### src/rtl/mult16_colsum_drain.sv
// ==== mult16_colsum_drain : carry-normalising drain for mult16 column sums ====
// ==== rev 1.0 : initial release                                              ====
`default_nettype none

module mult16_colsum_drain #(
  parameter int FLUSH_LIMBS = 2,
  parameter int IDX_W       = 8
) (
  input  logic             clk,
  input  logic             rst,
  input  logic             in_valid,
  output logic             in_ready,
  input  logic [35:0]      in_p,
  input  logic             in_last,
  output logic             out_valid,
  input  logic             out_ready,
  output logic [15:0]      out_limb,
  output logic [IDX_W-1:0] out_idx,
  output logic             out_last,
  output logic             out_ovf
);

  localparam int FC_W = $clog2(FLUSH_LIMBS + 1);

  typedef enum logic [1:0] {
    IDLE  = 2'd0,
    RUN   = 2'd1,
    FLUSH = 2'd2
  } state_t;

  state_t            state, state_nxt;
  logic [20:0]       carry;
  logic [IDX_W-1:0]  limb_cnt;
  logic [FC_W-1:0]   flush_cnt;
  logic [36:0]       sum;
  logic              load_ok, col_xfer, flush_load, flush_final;

  assign sum     = {1'b0, in_p} + {16'b0, carry};
  assign load_ok = !out_valid || out_ready;

  always_ff @(posedge clk) begin
    if (rst) state <= IDLE;
    else     state <= state_nxt;
  end

  // The operand returns to IDLE as soon as its last flush limb is loaded, so the
  // next operand can start in the same cycle that limb leaves the output register.
  always_comb begin
    state_nxt   = state;
    in_ready    = 1'b0;
    col_xfer    = 1'b0;
    flush_load  = 1'b0;
    flush_final = 1'b0;
    case (state)
      IDLE, RUN: begin
        in_ready = load_ok;
        col_xfer = in_valid && load_ok;
        if (col_xfer && in_last) state_nxt = FLUSH;
        else if (col_xfer)       state_nxt = RUN;
      end
      FLUSH: begin
        flush_load  = load_ok;
        flush_final = (flush_cnt == FC_W'(1));
        if (flush_load && flush_final) state_nxt = IDLE;
      end
      default: state_nxt = IDLE;
    endcase
  end

  always_ff @(posedge clk) begin
    if (rst) begin
      carry     <= '0;
      limb_cnt  <= '0;
      flush_cnt <= '0;
      out_valid <= 1'b0;
      out_limb  <= '0;
      out_idx   <= '0;
      out_last  <= 1'b0;
      out_ovf   <= 1'b0;
    end else if (col_xfer) begin
      out_valid <= 1'b1;
      out_limb  <= sum[15:0];
      out_idx   <= limb_cnt;
      out_last  <= 1'b0;
      out_ovf   <= 1'b0;
      carry     <= sum[36:16];
      limb_cnt  <= limb_cnt + 1'b1;
      if (in_last) flush_cnt <= FC_W'(FLUSH_LIMBS);
    end else if (flush_load) begin
      out_valid <= 1'b1;
      out_limb  <= carry[15:0];
      out_idx   <= limb_cnt;
      out_last  <= flush_final;
      out_ovf   <= flush_final && (carry[20:16] != 5'd0);
      if (flush_final) begin
        carry     <= '0;
        limb_cnt  <= '0;
        flush_cnt <= '0;
      end else begin
        carry     <= carry >> 16;
        limb_cnt  <= limb_cnt + 1'b1;
        flush_cnt <= flush_cnt - 1'b1;
      end
    end else if (out_ready) begin
      out_valid <= 1'b0;
    end
  end

endmodule

`default_nettype wire

### config.mk
export PLATFORM = ihp-sg13g2
export DESIGN_NAME = mult16_colsum_drain
export DESIGN_NICKNAME = d
export VERILOG_FILES = /design/src/rtl/mult16_colsum_drain.sv
export SDC_FILE = /design/constraint.sdc
export NUM_CORES = 1
export LEC_CHECK = 0
export BUFFER_PORTS_ARGS = -buffer_cell sg13g2_buf_2
export CORE_UTILIZATION = 55
export CTS_CLUSTER_SIZE = 7
export DETAILED_ROUTE_END_ITERATION = 8
export HOLD_SLACK_MARGIN = 0.12
export PLACE_DENSITY = 0.76
export SLEW_MARGIN = 0
export SYNTH_ARGS = -nofsm -noshare
export SYNTH_HDL_FRONTEND = slang
export SYNTH_SLANG_ARGS = --single-unit
export TNS_END_PERCENT = 10
### constraint.sdc
create_clock -name clk -period 2.7 [get_ports clk]
set_input_delay 0 -clock clk [delete_from_list [all_inputs] [get_ports clk]]
set_output_delay 0 -clock clk [all_outputs]
set_load 0.05 [all_outputs]
==> out/metrics.csv, run 1 <==
stage,metric,value,unit
finish,fillCellCount,738,
power,leakage,0.336,uW
die,die_w,159,um
die,die_y,159,um
drt,wl_metal3,8090,um
timing,rsz0062_at_grt,true,
finish,area_delta_synth_final,25.6,%
drt,dr.pass1.iters,5,
worst_setup_path,critPathRequiredTime,2.92,ns
clock_network,cts_root_buffer,buf_4,
synthesis,yosysWarnings,1,
worst_setup_path,startpoint_type,flop,
placement,post-dp-hpwl,14100,um
timing,finalHoldViolCount,0,
die,dieArea,25200,um^2
clock_network,cts_buffer_depth,2,
timing,maxSlewHeadroom,83.5,%
drt,metal2Wirelength,9710,um
finish,nets,869,
timing,post-route-min-period,2.54,ns
die,pin_count,69,
synthesis,ys_seq_area_share,35.0,%
drt,wl_per_cell,23.1,um
finish,diodes,0,
synthesis,synth_top_cell_area_share,35.0,%
flow_run,maxCapViolCount,0,
synthesis,synth.avg_cell_area,13.3,um^2
clock_network,clk_pin_slew,0.03,ns
worst_setup_path,arrival,2.75,ns
clock_network,clock-sinks,60,
synthesis,yosys-top-cells-area,"dfrbpq_1, nand2_1, a21oi_1",
timing,tightest_slew,0.414,ns
timing,setup_tns,0,ns
timing,min_period_over_period,94.0,%
clock_network,tritoncts,built,
drt,remaining_drc_errors,0,
synthesis,synth_cell_types,36,
power,p_total,2590,uW
die,fp-row-count,32,
worst_setup_path,end_kind,flop,
drt,dr_wl_metal4,1400,um
clock_network,cts_buffers,17,
worst_setup_path,crit_type,reg2reg,
die,tapcell.inserted,0,
drt,wl,19200,um
die,coreArea,14900,um^2
finish,drive_gt1_share,11.6,%
power,irDropWorstVdd,10200,uV
grt,grt_start_max_net_pins,17,
synthesis,ys_ff_latch,60,
synthesis,syn_area,8410,um^2
placement,portBuffers,68,
placement,gp_congestion,0.499,
worst_hold_path,hold_class,in2reg,
clock_network,h-tree-depth,4,
worst_setup_path,crit_path_max_fanout,8,
run_status,failed_checks,max-fanout violations,
synthesis,synth.largest_area_cell,dfrbpq_1,
drt,vias_per_cell,6.26,
clock_network,insertion_delay,0.33,ns
timing,slew_violations,0,
drt,drtIter0Drc,540,
grt,grt_overflow_total,0,
run_status,status,"finished, violations left",
synthesis,synthMostInstantiatedCell,nand2_1,
timing,drv_fanout,1,
timing,setup_violations,0,
synthesis,synthCells,632,
drt,ant_nets,0,
grt,grt_pass1_vias,5011,
timing,clock_skew,0.00521,ns
drt,vias,5196,
grt,antenna_found_initial,0,
power,powerDensity,245,nW/um^2
grt,grt.total_usage,10.5,%
synthesis,synthTopCellsByCount,"nand2_1, nor2_1, dfrbpq_1",
grt,grt_pass1_wl,31500,um
die,initial_utilization,56.3,%
timing,fmax,394,MHz
synthesis,synthFlopType,dfrbpq_1,
==> worst paths after layout <==
path / endpoint / start / cells after the start / slack (ns)
worst min-delay path: carry[0] / in_p[16] / 5 / 0.17
worst max register to register: carry[6] / carry[0] / 12 / 0.16
worst min register to register: state[0] / state[1] / 1 / 0.28
worst max-delay path: carry[6] / carry[0] / 12 / 0.16
==> power by group <==
part	switching, uW	internal [uW]	total, uW
registers	45.8	1290	1340
clock network	272	450	722
logic	313	215	528
==> cell families after synthesis <==
family,after synthesis,synth area share (%)
XOR/XNOR,28,4.83
buffers and inverters,80,8.93
other,1,0.0863
multiplexers,4,0.863
AO/OA/AOI/OAI,151,18.7
AND/OR/NAND/NOR,308,31.6
flip-flops,60,35.0
==> registers in the layout (all words and copies together) (netlist names) <==
name       count
carry         21
out_limb      16
limb_cnt       8
out_idx        8
flush_cnt      2
state          2
out_last       1
out_ovf        1
out_valid      1
==> metal layers <==
metal / track usage, % / part of all wire (%)
Metal5: 0 / 0.026
Metal4: 0.303 / 7.3
Metal3: 15.3 / 42
Metal2: 28.0 / 51
==> area by class of cell <==
class	count	area, um^2	area share, %
flip-flops and latches	60	2940	27.8
repair buffers	173	1930	18.2
inverters	25	138	1.31
tie cells	60	435	4.12
clock buffers	17	392	3.71
clock inverters	4	21.8	0.206
multi-input cells	491	4710	44.6
==> timing repair <==
item,4_1_cts,5_1_grt
endpoints found under the setup margin,0,5
gates resized for setup,0,2
hold buffers,58,0
endpoints found under the hold margin,46,0
setup buffers,0,3
==> per-stage QoR <==
| stage | hold slack (ns) | util [%] | area (um^2) | worst slack (ns) | cells |
|---|---|---|---|---|---|
| 6_report | 0.174 | 70.8 | 10600 | 0.162 | 830 |
| 5_1_grt | 0.168 | 70.8 | 10600 | -0.0459 | 830 |
| 4_1_cts | 0.157 | 70.6 | 10500 | 0.0241 | 827 |
| 3_5_place_dp | 0.182 | 61.5 | 9180 | 0.554 | 748 |
| 3_3_place_gp | 0.181 | 61.4 | 9170 | 0.725 | 747 |
| 2_1_floorplan | 0.116 | - | 8840 | 0.928 | 691 |
==> cells in the final DEF, fill, tap and decap left out, drive strengths merged, types with 12 or more instances in the layout <==
| cell | Yosys | routed |
|---|---|---|
| dlygate4sd3 | 0 | 58 |
| o21ai | 38 | 38 |
| nand3 | 44 | 44 |
| a22oi | 19 | 19 |
| dfrbpq | 60 | 60 |
| a21o | 24 | 24 |
| inv | 25 | 29 |
| tiehi | 1 | 60 |
| buf | 54 | 132 |
| a21oi | 56 | 56 |
| or2 | 14 | 14 |
| and2 | 18 | 18 |
| xor2 | 16 | 16 |
| nor3 | 29 | 29 |
| xnor2 | 12 | 12 |
| nand2 | 80 | 80 |
| nand4 | 15 | 15 |
| a221oi | 14 | 14 |
| nor2 | 67 | 67 |
==> worst max-delay path: stages (launching register included) <==
cell           delay [ns]
dfrbpq_1             0.23
nand2_2              0.10
o21ai_1              0.16
a21o_1               0.25
a21oi_2              0.12
o21ai_1              0.14
a22oi_1              0.11
buf_1                0.13
o21ai_1              0.22
nand3_1              0.12
dlygate4sd3_1        0.41
nand3_1              0.05
dlygate4sd3_1        0.36
(Power assumes the default switching activity.)
==> inputs of run 2 (changes only) <==
- CORE_UTILIZATION: 55 -> 35
- PLACE_DENSITY: 0.76 -> 0.52
==> out/metrics.csv, run 2 (same netlist as run 1, synthesis figures left out) <==
stage,metric,value,unit,change
run_status,status,"finished, violations left",,
run_status,failed_checks,max-fanout violations,,
clock_network,clk_pin_slew,0.03,ns,about the same
placement,pre_cts_ws,0.752,ns,+0.197 ns
die,coreArea,23400,um^2,+57%
clock_network,insertion_delay,0.30,ns,-0.03 ns
drt,vias_per_cell,5.94,,-5.0%
finish,largest_reg_flops,21,,unchanged
clock_network,cts_root_buffer,buf_8,,
timing,maxSlewHeadroom,83.6,%,+0.10 points
clock_network,tritoncts,built,,
finish,area_delta_synth_final,29.2,%,
worst_setup_path,end_kind,flop,,
finish,fillCellCount,1461,,+98%
grt,grt.total_usage,7.48,%,-3.0 points
grt,grt_start_max_net_pins,17,,unchanged
drt,dr.pass1.iters,4,,-1
grt,grt_pass1_wl,31300,um,-0.69%
drt,wl_per_cell,24.1,um,+4.2%
worst_setup_path,crit_path_max_fanout,7,,-1
worst_setup_path,startpoint_type,flop,,
worst_setup_path,r2r_setup_slack,0.22,ns,+0.06 ns
finish,reg.largest.list,"carry (21), out_limb (16)",,
finish,diodes,0,,unchanged
timing,post-route-min-period,2.48,ns,-0.0621 ns
placement,portBuffers,68,,unchanged
worst_setup_path,rr_endpoint,carry[7],,
die,initial_utilization,36.0,%,-20 points
worst_setup_path,timing.rr.start,carry[6],,
die,fp-row-count,40,,+25%
timing,fmax,404,MHz,+2.5%
timing,worst_slack,0.224,ns,+0.0621 ns
clock_network,clock-sinks,60,,unchanged
placement,gp_congestion,0.492,,-1.4%
clock_network,cts_buffer_depth,2,,unchanged
power,p_total,3100,uW,+20%
grt,grt_overflow_total,0,,unchanged
finish,top_register,carry,,
timing,tightest_slew,0.412,ns,-0.00252 ns
timing,setup_tns,0,ns,unchanged
worst_hold_path,min_delay_path_depth,5,,unchanged
power,irDropWorstVdd,4770,uV,-53%
finish,drive_gt1_share,11.9,%,+0.38 points
drt,remaining_drc_errors,0,,unchanged
finish,final_common_cell,nand2_1,,
finish,final_util,46.5,%,-24 points
grt,antenna_found_initial,0,,unchanged
flow_run,maxCapViolCount,0,,unchanged
clock_network,h-tree-depth,4,,unchanged
die,die_y,190,um,+20%
worst_hold_path,hold_class,in2reg,,
worst_hold_path,whs_endpoint,out_limb[12],,
drt,vias,4928,,-5.2%
die,die_w,190,um,+20%
worst_setup_path,crit_type,reg2reg,,
timing,setup_violations,0,,unchanged
finish,nets,868,,-0.12%
worst_setup_path,arrival,2.65,ns,-0.10 ns
grt,grt_pass1_vias,4833,,-3.6%
drt,ant_nets,0,,unchanged
placement,post-dp-hpwl,15300,um,+8.6%
die,pin_count,69,,unchanged
worst_setup_path,critPathRequiredTime,2.87,ns,-0.05 ns
worst_setup_path,worst-r2r-cell-count,13,,+1
timing,drv_fanout,1,,unchanged
drt,drtIter0Drc,390,,-28%
power,powerDensity,285,nW/um^2,+16%
power,leakage,0.839,uW,+150%
timing,slew_violations,0,,unchanged
timing,clock_skew,0.0169,ns,+0.0117 ns
worst_hold_path,hold_start,in_p[11],,
timing,min_period_over_period,91.7,%,-2.3 points
finish,layout_common_cells,"nand2_1, buf_2, nor2_1",,
timing,finalHoldViolCount,0,,unchanged
die,dieArea,36100,um^2,+43%
clock_network,cts_buffers,17,,unchanged
die,tapcell.inserted,0,,unchanged
drt,wl,20000,um,+4.0%
## run 2: cell types whose count changed in the layout (fill, tap and decap cells not counted)
cell / previous run / this run
dlygate4sd3_1: 58 / 53
dfrbpq_2: 1 / 0
buf_8: 17 / 1
buf_2: 70 / 72
buf_16: 0 / 16
buf_1: 44 / 46
a21o_2: 0 / 2
a21o_1: 24 / 22
dfrbpq_1: 59 / 60
## run 2: final cells by class
class	instances	area [um^2]	share of cell area, %
clock buffer	17	749	6.90
sequential	60	2940	27.1
inverter	25	138	1.27
multi-input combinational	491	4710	43.4
clock inverter	4	21.8	0.200
timing repair buffer	172	1870	17.2
tie	60	435	4.01
## run 2: what timing repair did
item                                    4_1_cts  5_1_grt
setup buffers                                 0       11
resized for setup                             0        2
hold buffers                                 51        2
endpoints found under the setup margin        0        7
hold endpoints to repair                     39        2
## run 2: metrics by stage
step | hold slack, ns | instances | area, um^2
3_5_place_dp | 0.192 | 744 | 9140
3_3_place_gp | 0.201 | 744 | 9140
6_report | 0.152 | 829 | 10900
2_1_floorplan | 0.116 | 691 | 8840
4_1_cts | 0.123 | 816 | 10700
5_1_grt | 0.133 | 829 | 10900
## run 2: critical path, cell delays in order, from the launching register on
cell and delay (ns):
dfrbpq_1 0.26, inv_2 0.07, a221oi_1 0.16, buf_2 0.14, nor2_2 0.06, or3_1 0.16
o21ai_1 0.11, a22oi_1 0.11, buf_1 0.14, o21ai_1 0.21, nand3_1 0.12, dlygate4sd3_1 0.41
nand3_1 0.04, dlygate4sd3_1 0.36
## run 2: where the power goes
| part | total (uW) | switching (uW) | internal (uW) |
|---|---|---|---|
| Combinational | 525 | 313 | 212 |
| Clock | 1230 | 342 | 890 |
| Sequential | 1340 | 47.4 | 1290 |
## run 2: worst max path at each step
| stage | start | to | slack, ns | cells past startpoint |
|---|---|---|---|---|
| 2_1_floorplan | out_valid | carry[14] | 0.93 | 10 |
| 3_3_place_gp | carry[6] | carry[10] | 0.77 | 10 |
| 3_5_place_dp | carry[6] | carry[12] | 0.75 | 10 |
| 4_1_cts | carry[6] | carry[11] | 0.07 | 12 |
| 5_1_grt | carry[4] | carry[6] | -0.05 | 13 |
| 6_report | carry[6] | carry[7] | 0.22 | 13 |
## run 2: routing by layer
layer,GRT usage (%),vias up,wire length [um]
Metal4,0,0,764
Metal5,0,-,0
Metal1,-,2578,-
Metal3,12.2,111,9060
Metal2,18.4,2239,10200
==> inputs of run 3 (changes only) <==
- SETUP_SLACK_MARGIN: unset -> 0.5
==> out/metrics.csv, run 3 (same netlist as run 1, synthesis figures left out) <==
stage,metric,value,unit,change
die,die_y,190,um,unchanged
finish,nets,856,,-1.4%
worst_setup_path,arrival,2.20,ns,-0.45 ns
clock_network,cts_buffer_depth,2,,unchanged
power,irDropWorstVdd,4810,uV,+0.84%
drt,remaining_drc_errors,0,,unchanged
worst_setup_path,path_buf_inv,4,,-1
clock_network,clk_pin_slew,0.03,ns,about the same
worst_setup_path,path_delay_family,buffers and inverters,,
grt,grt_pass1_wl,30900,um,-1.3%
drt,wl_per_cell,24.2,um,+0.49%
worst_setup_path,cp_slowest_cell,dlygate4sd3_1,,
power,leakage,0.849,uW,+1.2%
die,fp-row-count,40,,unchanged
drt,dr_wl_metal4,536,um,-30%
timing,slew_violations,0,,unchanged
clock_network,cts_buffers,17,,unchanged
power,p_total,3090,uW,-0.16%
timing,maxSlewHeadroom,83.3,%,-0.27 points
drt,ant_nets,0,,unchanged
finish,final_common_cell,nand2_1,,
die,tapcell.inserted,0,,unchanged
grt,antenna_found_initial,0,,unchanged
timing,clock_skew,0.0194,ns,+0.00258 ns
die,pin_count,69,,unchanged
grt,grt_start_max_net_pins,17,,unchanged
finish,diodes,0,,unchanged
timing,setup_violations,0,,unchanged
drt,vias_per_cell,5.99,,+0.73%
drt,wl_metal3,9090,um,+0.30%
grt,grt_pass1_vias,4796,,-0.77%
worst_setup_path,end_kind,flop,,
die,coreArea,23400,um^2,unchanged
finish,reg.largest.list,"carry (21), out_limb (16)",,
die,initial_utilization,36.0,%,unchanged
finish,largest_reg_flops,21,,unchanged
die,dieArea,36100,um^2,unchanged
drt,metal2Wirelength,10200,um,about the same
timing,setup_tns,0,ns,unchanged
finish,top_register,carry,,
finish,drive_gt1_share,12.2,%,+0.30 points
worst_hold_path,hold_class,in2reg,,
drt,drtIter0Drc,356,,-8.7%
clock_network,h-tree-depth,4,,unchanged
worst_setup_path,crit_path_max_fanout,7,,unchanged
timing,worst_slack,0.673,ns,+0.448 ns
timing,fmax,493,MHz,+22%
drt,dr.pass1.iters,4,,unchanged
finish,area_delta_synth_final,26.7,%,
worst_setup_path,critPathRequiredTime,2.87,ns,about the same
worst_setup_path,startpoint_type,flop,,
clock_network,cts_root_buffer,buf_8,,
placement,gp_congestion,0.492,,unchanged
grt,grt_overflow_total,0,,unchanged
drt,vias,4892,,-0.73%
timing,post-route-min-period,2.03,ns,-0.448 ns
clock_network,insertion_delay,0.31,ns,about the same
placement,pre_cts_ws,0.752,ns,unchanged
worst_setup_path,slowest_delay,0.40,ns,about the same
clock_network,tritoncts,built,,
run_status,status,"finished, violations left",,
finish,layout_common_cells,"nand2_1, buf_2, nor2_1",,
placement,portBuffers,68,,unchanged
power,powerDensity,291,nW/um^2,+1.8%
timing,tightest_slew,0.418,ns,+0.00678 ns
timing,rsz0062_at_grt,false,,
drt,wl,19800,um,-0.97%
grt,grt.total_usage,7.39,%,-0.095 points
die,die_w,190,um,unchanged
timing,min_period_over_period,75.1,%,-17 points
timing,drv_fanout,1,,unchanged
worst_setup_path,crit_chain,"inv_2, a221oi_1, buf_2, nor2_2, or3_1, o21ai_1, a22oi_1, buf_2, o21ai_1, nand3_1, dlygate4sd3_1, nand3_1",,
finish,final_util,45.6,%,-0.91 points
timing,finalHoldViolCount,0,,unchanged
worst_setup_path,crit_type,reg2reg,,
clock_network,clock-sinks,60,,unchanged
placement,post-dp-hpwl,15300,um,unchanged
run_status,failed_checks,max-fanout violations,,
flow_run,maxCapViolCount,0,,unchanged
==> run 3: cell count changes in the layout (fill, tap and decap cells not counted), sizes merged <==
| cell | previous run | this run |
|---|---|---|
| dlygate4sd3 | 53 | 39 |
| buf | 136 | 138 |
==> run 3: routing by layer <==
layer,global-route usage (%),up-vias,share of wire (%)
Metal2,18.0,2240,51
Metal1,-,2555,-
Metal3,12.2,97,46
Metal4,0,0,2.7
Metal5,0,-,0
==> run 3: through the flow <==
stage	std cells	hold WS, ns	cell area [um^2]
6_report	817	0.150	10700
5_1_grt	817	0.133	10700
4_1_cts	802	0.123	10500
3_5_place_dp	744	0.192	9140
3_3_place_gp	744	0.201	9140
2_1_floorplan	691	0.116	8840
==> run 3: path summary, 6_finish.rpt <==
| check | from | endpoint | slack [ns] | depth (start not counted) |
|---|---|---|---|---|
| min | in_p[16] | carry[1] | 0.15 | 6 |
| max | carry[6] | carry[6] | 0.67 | 12 |
| max reg2reg | carry[6] | carry[6] | 0.67 | 12 |
| min reg2reg | state[1] | state[0] | 0.28 | 1 |
==> run 3: layout make-up <==
| type | instances | area, um^2 |
|---|---|---|
| Fill cell | 1468 | 12700 |
| Multi-Input combinational cell | 491 | 4710 |
| Sequential cell | 60 | 2940 |
| Timing Repair Buffer | 160 | 1650 |
| Clock buffer | 17 | 749 |
| Tie cell | 60 | 435 |
| Inverter | 25 | 138 |
| Clock inverter | 4 | 21.8 |
==> run 3: repair_timing <==
item                                    in CTS  in global routing
endpoints found under the hold margin       39                  2
hold buffers                                37                  2
setup buffers                                0                 13
resized for setup                            0                  4
endpoints found under the setup margin       0                  6
==> run 3: worst register-to-register path, delay by kind of cell, from the launching register on <==
| family | cells | stage delay (ns) |
|---|---|---|
| compound gates | 4 | 0.56 |
| buf+inv | 4 | 0.72 |
| flops | 1 | 0.26 |
| simple gates | 4 | 0.38 |
==> run 3: report_power, final <==
| group | switching (uW) | total, uW | internal, uW |
|---|---|---|---|
| clock | 345 | 1240 | 890 |
| sequential | 46.9 | 1340 | 1290 |
| combinational | 313 | 517 | 204 |
